## config.mk

```make
export PLATFORM = ihp-sg13g2
export DESIGN_NAME = tlm_result_collector
export DESIGN_NICKNAME = d
export VERILOG_FILES = /design/src/rtl/tlm_collect_pkg.sv /design/src/rtl/tlm_result_bank.sv /design/src/rtl/tlm_result_collector.sv
export SDC_FILE = /design/constraint.sdc
export NUM_CORES = 2
export LEC_CHECK = 0
export ABC_AREA = 1
export BUFFER_PORTS_ARGS = -buffer_cell sg13g2_buf_1
export CORE_MARGIN = 20
export CORE_UTILIZATION = 59
export DETAILED_ROUTE_END_ITERATION = 7
export PLACE_DENSITY = 0.82
export SLEW_MARGIN = 5
export SYNTH_ARGS = -nofsm -noshare
export SYNTH_HDL_FRONTEND = slang
export SYNTH_SLANG_ARGS = --single-unit
```

## constraint.sdc

```tcl
create_clock -name clk_i -period 1.86 [get_ports clk_i]
set_clock_uncertainty 0.05 [all_clocks]
set_input_delay 0.279 -clock clk_i [delete_from_list [all_inputs] [get_ports clk_i]]
set_output_delay 0.279 -clock clk_i [all_outputs]
set_load 0.01 [all_outputs]
```

## src/rtl/tlm_collect_pkg.sv

```systemverilog
// Shared types and constants for the TLM result collector and its storage banks.
package tlm_collect_pkg;

  typedef enum logic [1:0] {
    BANK_EMPTY   = 2'd0,
    BANK_FILLING = 2'd1,
    BANK_FULL    = 2'd2
  } bank_state_e;

  localparam int CSUM_W = 16;

endpackage

```

## src/rtl/tlm_result_bank.sv

```systemverilog
// One ping-pong storage bank: item storage, fill state, closed count, and
// an optional running checksum (RESULT_CSUM_EN).
module tlm_result_bank
  import tlm_collect_pkg::*;
#(
  parameter int NUM        = 100,
  parameter int ITEM_WIDTH = 8,
  parameter int CNT_W      = $clog2(NUM+1)
) (
  input  logic                      clk_i,
  input  logic                      reset_ni,
  input  logic                      wr_en,
  input  logic [CNT_W-1:0]          wr_idx,
  input  logic [ITEM_WIDTH-1:0]     wr_data,
  input  logic                      close,
  input  logic [CNT_W-1:0]          close_cnt,
  input  logic                      clear,
  output bank_state_e               state,
  output logic [CNT_W-1:0]          cnt,
  output logic [NUM*ITEM_WIDTH-1:0] data
`ifdef RESULT_CSUM_EN
  ,
  output logic [CSUM_W-1:0]         csum
`endif
);

  logic [NUM-1:0][ITEM_WIDTH-1:0] mem;
  bank_state_e                    state_nxt;

  assign data = mem;

  always_comb begin
    state_nxt = state;
    if (clear)
      state_nxt = BANK_EMPTY;
    else if (close)
      state_nxt = BANK_FULL;
    else if (wr_en && state == BANK_EMPTY)
      state_nxt = BANK_FILLING;
  end

  always_ff @(posedge clk_i or negedge reset_ni) begin
    if (!reset_ni) state <= BANK_EMPTY;
    else           state <= state_nxt;
  end

  // Clearing zeroes the bank so unused slots of a later partial batch read 0.
  always_ff @(posedge clk_i or negedge reset_ni) begin
    if (!reset_ni) begin
      mem <= '0;
      cnt <= '0;
    end else if (clear) begin
      mem <= '0;
      cnt <= '0;
    end else begin
      for (int k = 0; k < NUM; k++)
        if (wr_en && wr_idx == CNT_W'(k)) mem[k] <= wr_data;
      if (close) cnt <= close_cnt;
    end
  end

`ifdef RESULT_CSUM_EN
  always_ff @(posedge clk_i or negedge reset_ni) begin
    if (!reset_ni)   csum <= '0;
    else if (clear)  csum <= '0;
    else if (wr_en)  csum <= csum + CSUM_W'(wr_data);
  end
`endif

endmodule

```

## src/rtl/tlm_result_collector.sv

```systemverilog
// Ping-pong batch collector for the BFM result stream. Optional per-batch
// checksum output when RESULT_CSUM_EN is defined.
module tlm_result_collector
  import tlm_collect_pkg::*;
#(
  parameter int NUM        = 100,
  parameter int ITEM_WIDTH = 8,
  parameter int CNT_W      = $clog2(NUM+1)
) (
  input  logic                      clk_i,
  input  logic                      reset_ni,
  input  logic [ITEM_WIDTH-1:0]     res_i,
  input  logic                      res_vld_i,
  input  logic                      flush_i,
  output logic                      batch_rdy_o,
  output logic [NUM*ITEM_WIDTH-1:0] batch_data_o,
  output logic [CNT_W-1:0]          batch_cnt_o,
  input  logic                      batch_ack_i,
  output logic                      ovf_o
`ifdef RESULT_CSUM_EN
  ,
  output logic [CSUM_W-1:0]         batch_csum_o
`endif
);

  logic                                wr_bank, rd_bank;
  logic [CNT_W-1:0]                    wr_idx;
  bank_state_e                         st [2];
  logic [1:0][CNT_W-1:0]               bcnt;
  logic [1:0][NUM*ITEM_WIDTH-1:0]      bdata;
`ifdef RESULT_CSUM_EN
  logic [1:0][CSUM_W-1:0]              bcsum;
`endif

  logic             accept, last, close, ack_fire;
  logic [CNT_W-1:0] close_cnt;

  assign accept    = res_vld_i && (st[wr_bank] != BANK_FULL);
  assign last      = accept && (wr_idx == CNT_W'(NUM-1));
  // A flush only closes a bank that already holds items; a same-cycle
  // item on such a bank is folded into the closing batch.
  assign close     = last || (flush_i && wr_idx != '0);
  assign close_cnt = wr_idx + CNT_W'(accept);
  assign ack_fire  = batch_ack_i && batch_rdy_o;

  for (genvar b = 0; b < 2; b++) begin : g_bank
    tlm_result_bank #(
      .NUM       (NUM),
      .ITEM_WIDTH(ITEM_WIDTH),
      .CNT_W     (CNT_W)
    ) u_bank (
      .clk_i    (clk_i),
      .reset_ni (reset_ni),
      .wr_en    (accept && (wr_bank == 1'(b))),
      .wr_idx   (wr_idx),
      .wr_data  (res_i),
      .close    (close && (wr_bank == 1'(b))),
      .close_cnt(close_cnt),
      .clear    (ack_fire && (rd_bank == 1'(b))),
      .state    (st[b]),
      .cnt      (bcnt[b]),
      .data     (bdata[b])
`ifdef RESULT_CSUM_EN
      ,
      .csum     (bcsum[b])
`endif
    );
  end

  always_ff @(posedge clk_i or negedge reset_ni) begin
    if (!reset_ni) begin
      wr_bank <= 1'b0;
      rd_bank <= 1'b0;
      wr_idx  <= '0;
      ovf_o   <= 1'b0;
    end else begin
      if (close) begin
        wr_bank <= ~wr_bank;
        wr_idx  <= '0;
      end else if (accept) begin
        wr_idx  <= wr_idx + CNT_W'(1);
      end
      if (ack_fire)               rd_bank <= ~rd_bank;
      if (res_vld_i && !accept)   ovf_o   <= 1'b1;
    end
  end

  // Outputs are gated so a bank still filling on the read side is never exposed.
  assign batch_rdy_o  = (st[rd_bank] == BANK_FULL);
  assign batch_data_o = batch_rdy_o ? bdata[rd_bank] : '0;
  assign batch_cnt_o  = batch_rdy_o ? bcnt[rd_bank]  : '0;
`ifdef RESULT_CSUM_EN
  assign batch_csum_o = batch_rdy_o ? bcsum[rd_bank] : '0;
`endif

endmodule

```

==> results.py <==
metrics = {
    "power": {
        "p_leak_nw": 5950,
        "power_per_cell_area_mw_per_mm2": 750,
        "irDropWorstVdd_uv": 29400,
    },
    "critical_path": {
        "rrSetupSlack_ps": -130,
        "critical_path_class": "register to primary output",
        "cp.arrival_ps": 1720,
        "worst-path-max-fanout": 7,
        "cp-start-kind": "register",
        "reg2reg_depth": 13,
        "critical_path.endpoint_type": "primary output",
        "timing.rr.end": "g_bank[0].u_bank.data[547]",
        "worstPathRequired_ps": 1530,
        "startpoint": "rd_bank",
        "r2r-start": "rd_bank",
    },
    "sta": {
        "setup_violations": 740,
        "worstMarginPinSlew_ps": 655,
        "rsz0062_at_grt": "true",
        "hold_violations": 0,
        "maxSlewViolCount": 0,
        "totalNegativeSetupSlack_ps": -41210,
        "fin_ws_ps": -194,
        "period_share": 1.10,
        "period_needed_ps": 2050,
        "maxSlewHeadroom": 0.739,
        "max_freq_mhz": 487,
        "drv_fanout": 1,
    },
    "yosys": {
        "ys_seq_elements": 1628,
        "synthMuxAreaShare": 0.00185,
        "synth_compound_area_frac": 0.152,
        "syn_avg_cell_area_sq_um": 15.9,
        "netlist.area_leader.share": 0.542,
        "ys.warnings.count": 1,
        "synth-seq-area-share": 0.542,
        "synthSimpleGateAreaFrac": 0.193,
        "synthXorXnorAreaFrac": 0.000592,
        "syn_nets": 9279,
        "synthDistinctLibCells": 25,
        "netlist_area_sq_mm": 0.147,
        "netlist_instances": 9266,
        "synth_comb_area_leader": "simple AND/OR/NAND/NOR gates",
        "synthTopCellsByArea": "dfrbpq_1 54%, o21ai_1 9.9%, nand2_1 8.1%, nand3_1 5.7%, a21oi_1 5.1%",
        "synth_top_area_cell": "dfrbpq_1",
    },
    "routing": {
        "drt-total-wl_mm": 434,
        "vias": 79918,
        "routed_via_density": 7.05,
        "drt_iter0_markers": 7910,
        "drtPass1Iterations": 5,
        "post-route-drc-count": 0,
        "wl_per_cell_microns": 38.3,
        "postRouteAntennaNets": 0,
    },
    "place": {
        "dp_slack_ps": -332,
        "portBuffers": 821,
        "place.gp.congestion": 0.581,
        "dp_hpwl_mm": 322,
    },
    "run": {
        "drv_cap": 0,
    },
    "clock_network": {
        "htreeDepth": 5,
        "clkSinkCount": 1628,
        "cts_tree": "done",
        "clk_pin_slew_ps": 30,
        "clock_latency_ps": 450,
        "numCtsBuffers": 253,
        "cts_max_path_buffers": 4,
        "root_buffer": "buf_16",
    },
    "global_route": {
        "overflow": 0,
        "track_usage": 0.180,
        "grt_pass1_wl_mm": 607,
        "grt_max_degree": 17,
        "grt_pass1_vias": 74380,
        "antenna_found_initial": 1,
    },
    "cells_and_area": {
        "finalNetCount": 11332,
        "n_fill_cell": 9916,
        "syn_to_final_growth_pct": 20.0,
        "drive_gt1_frac": 0.186,
        "seq_area_sq_mm": 0.0798,
        "multi_input_area_sq_mm": 0.0528,
    },
    "floorplanning": {
        "rows": 131,
        "fp.dieH_microns": 539,
        "start_util": 0.595,
        "dieArea_sq_mm": 0.291,
        "taps": 0,
        "num_io_pins": 822,
        "core_sq_mm": 0.247,
        "die_w_microns": 539,
    },
    "run_status": {
        "violations": "fanout limit, setup timing",
        "status": "finished, violations left",
    },
    "hold_path": {
        "whs_path_depth": 1,
        "hp-class": "register to register",
        "whs_endpoint": "ovf_o",
        "min-delay-start": "ovf_o",
    },
}
## synthesized netlist by cell type
library cell / n
a21oi_1: 833
mux2_1: 15
inv_8: 1
buf_16: 7
buf_4: 266
nor2b_2: 2
nor3_1: 2
buf_8: 206
nand3_1: 928
buf_2: 288
nor2b_1: 1
nand2_2: 50
a21o_1: 25
xnor2_1: 6
buf_1: 213
nand2_1: 1652
nor2_1: 990
inv_4: 12
nor3_2: 1
nor2_2: 11
o21ai_1: 1598
inv_2: 50
dfrbpq_1: 1628
and2_1: 1
inv_1: 480
## through the flow
step           utilization  std cells  cell area [sq um]  total power [mW]  hold WS (ps)
3_3_place_gp         0.643      11022             159000              92.5           224
5_1_grt              0.714      11330             177000               136           179
3_5_place_dp         0.643      11035             159000              93.9           224
2_1_floorplan            -       9266             147000              80.2           217
4_1_cts              0.706      11324             175000               129          82.2
6_report             0.714      11333             177000               132           232
## how the worst max path moves through the flow
stage                                            end  cells after the start  slack [ps]
final                              batch_data_o[240]                      9        -190
after global routing               batch_data_o[547]                     10        -370
after CTS                          batch_data_o[250]                      9        -270
after detailed placement  g_bank[1].u_bank.data[720]                     15        -330
after global placement    g_bank[0].u_bank.data[553]                      9          40
after floorplan              g_bank[1].u_bank.cnt[2]                     14         540
## final cells by class
class                      instances  area share
timing repair buffer            2778       0.163
clock buffer                     265      0.0681
clock inverter                     1   0.0000616
multi-input combinational       6115       0.299
antenna                            3   0.0000925
sequential                      1628       0.452
inverter                         543      0.0178
## critical path, stage by stage (launching register included)
cell and delay [ps]:
dfrbpq_2 220, buf_4 140, buf_8 110, buf_4 140
buf_2 130, buf_2 130, nor2_1 70, a21oi_1 160
nor2_1 80, buf_1 100
## what timing repair did
action,CTS,global route
setup buffers,22,12
hold endpoints to repair,2,0
pin swaps,7,8
resized for setup,848,454
hold buffers,1,0
endpoints found under the setup margin,850,1748
## cell families after synthesis
kind of cell,Yosys count
AO/OA/AOI/OAI,2456
flip-flops,1628
AND/OR/NAND/NOR,3638
multiplexers,15
XOR/XNOR,6
buffers and inverters,1523
## cell usage in the layout (no fill, tap or decap), drive strengths merged
cell,instances
mux2,15
nor3,3
nor2,1001
antennanp,3
nor2b,3
buf,3042
nand2,1702
inv,544
dlygate4sd3,1
dfrbpq,1628
and2,1
xnor2,6
nand3,928
o21ai,1598
a21oi,833
a21o,25
## metal layers
layer | vias to the layer above | track usage | routed length [microns]
Metal1 | 35858 | - | -
Metal3 | 5376 | 0.296 | 198000
Metal4 | 167 | 0.0214 | 41700
Metal5 | - | 0.00116 | 1730
Metal2 | 38517 | 0.413 | 193000
## flip-flops by register name (all words and copies together), names as in the netlist
signal,count
g_bank.u_bank.state,4
rd_bank,1
g_bank.u_bank.cnt,14
g_bank.u_bank.data,1600
wr_idx,7
wr_bank,1
ovf_o,1
## power by group
| part | internal [mW] | total (mW) | switching [mW] |
|---|---|---|---|
| clock network | 20.7 | 31.6 | 10.9 |
| registers | 59.2 | 61.6 | 2.40 |
| logic | 14.0 | 39.2 | 25.2 |
Power figures use the tool's default switching activity.
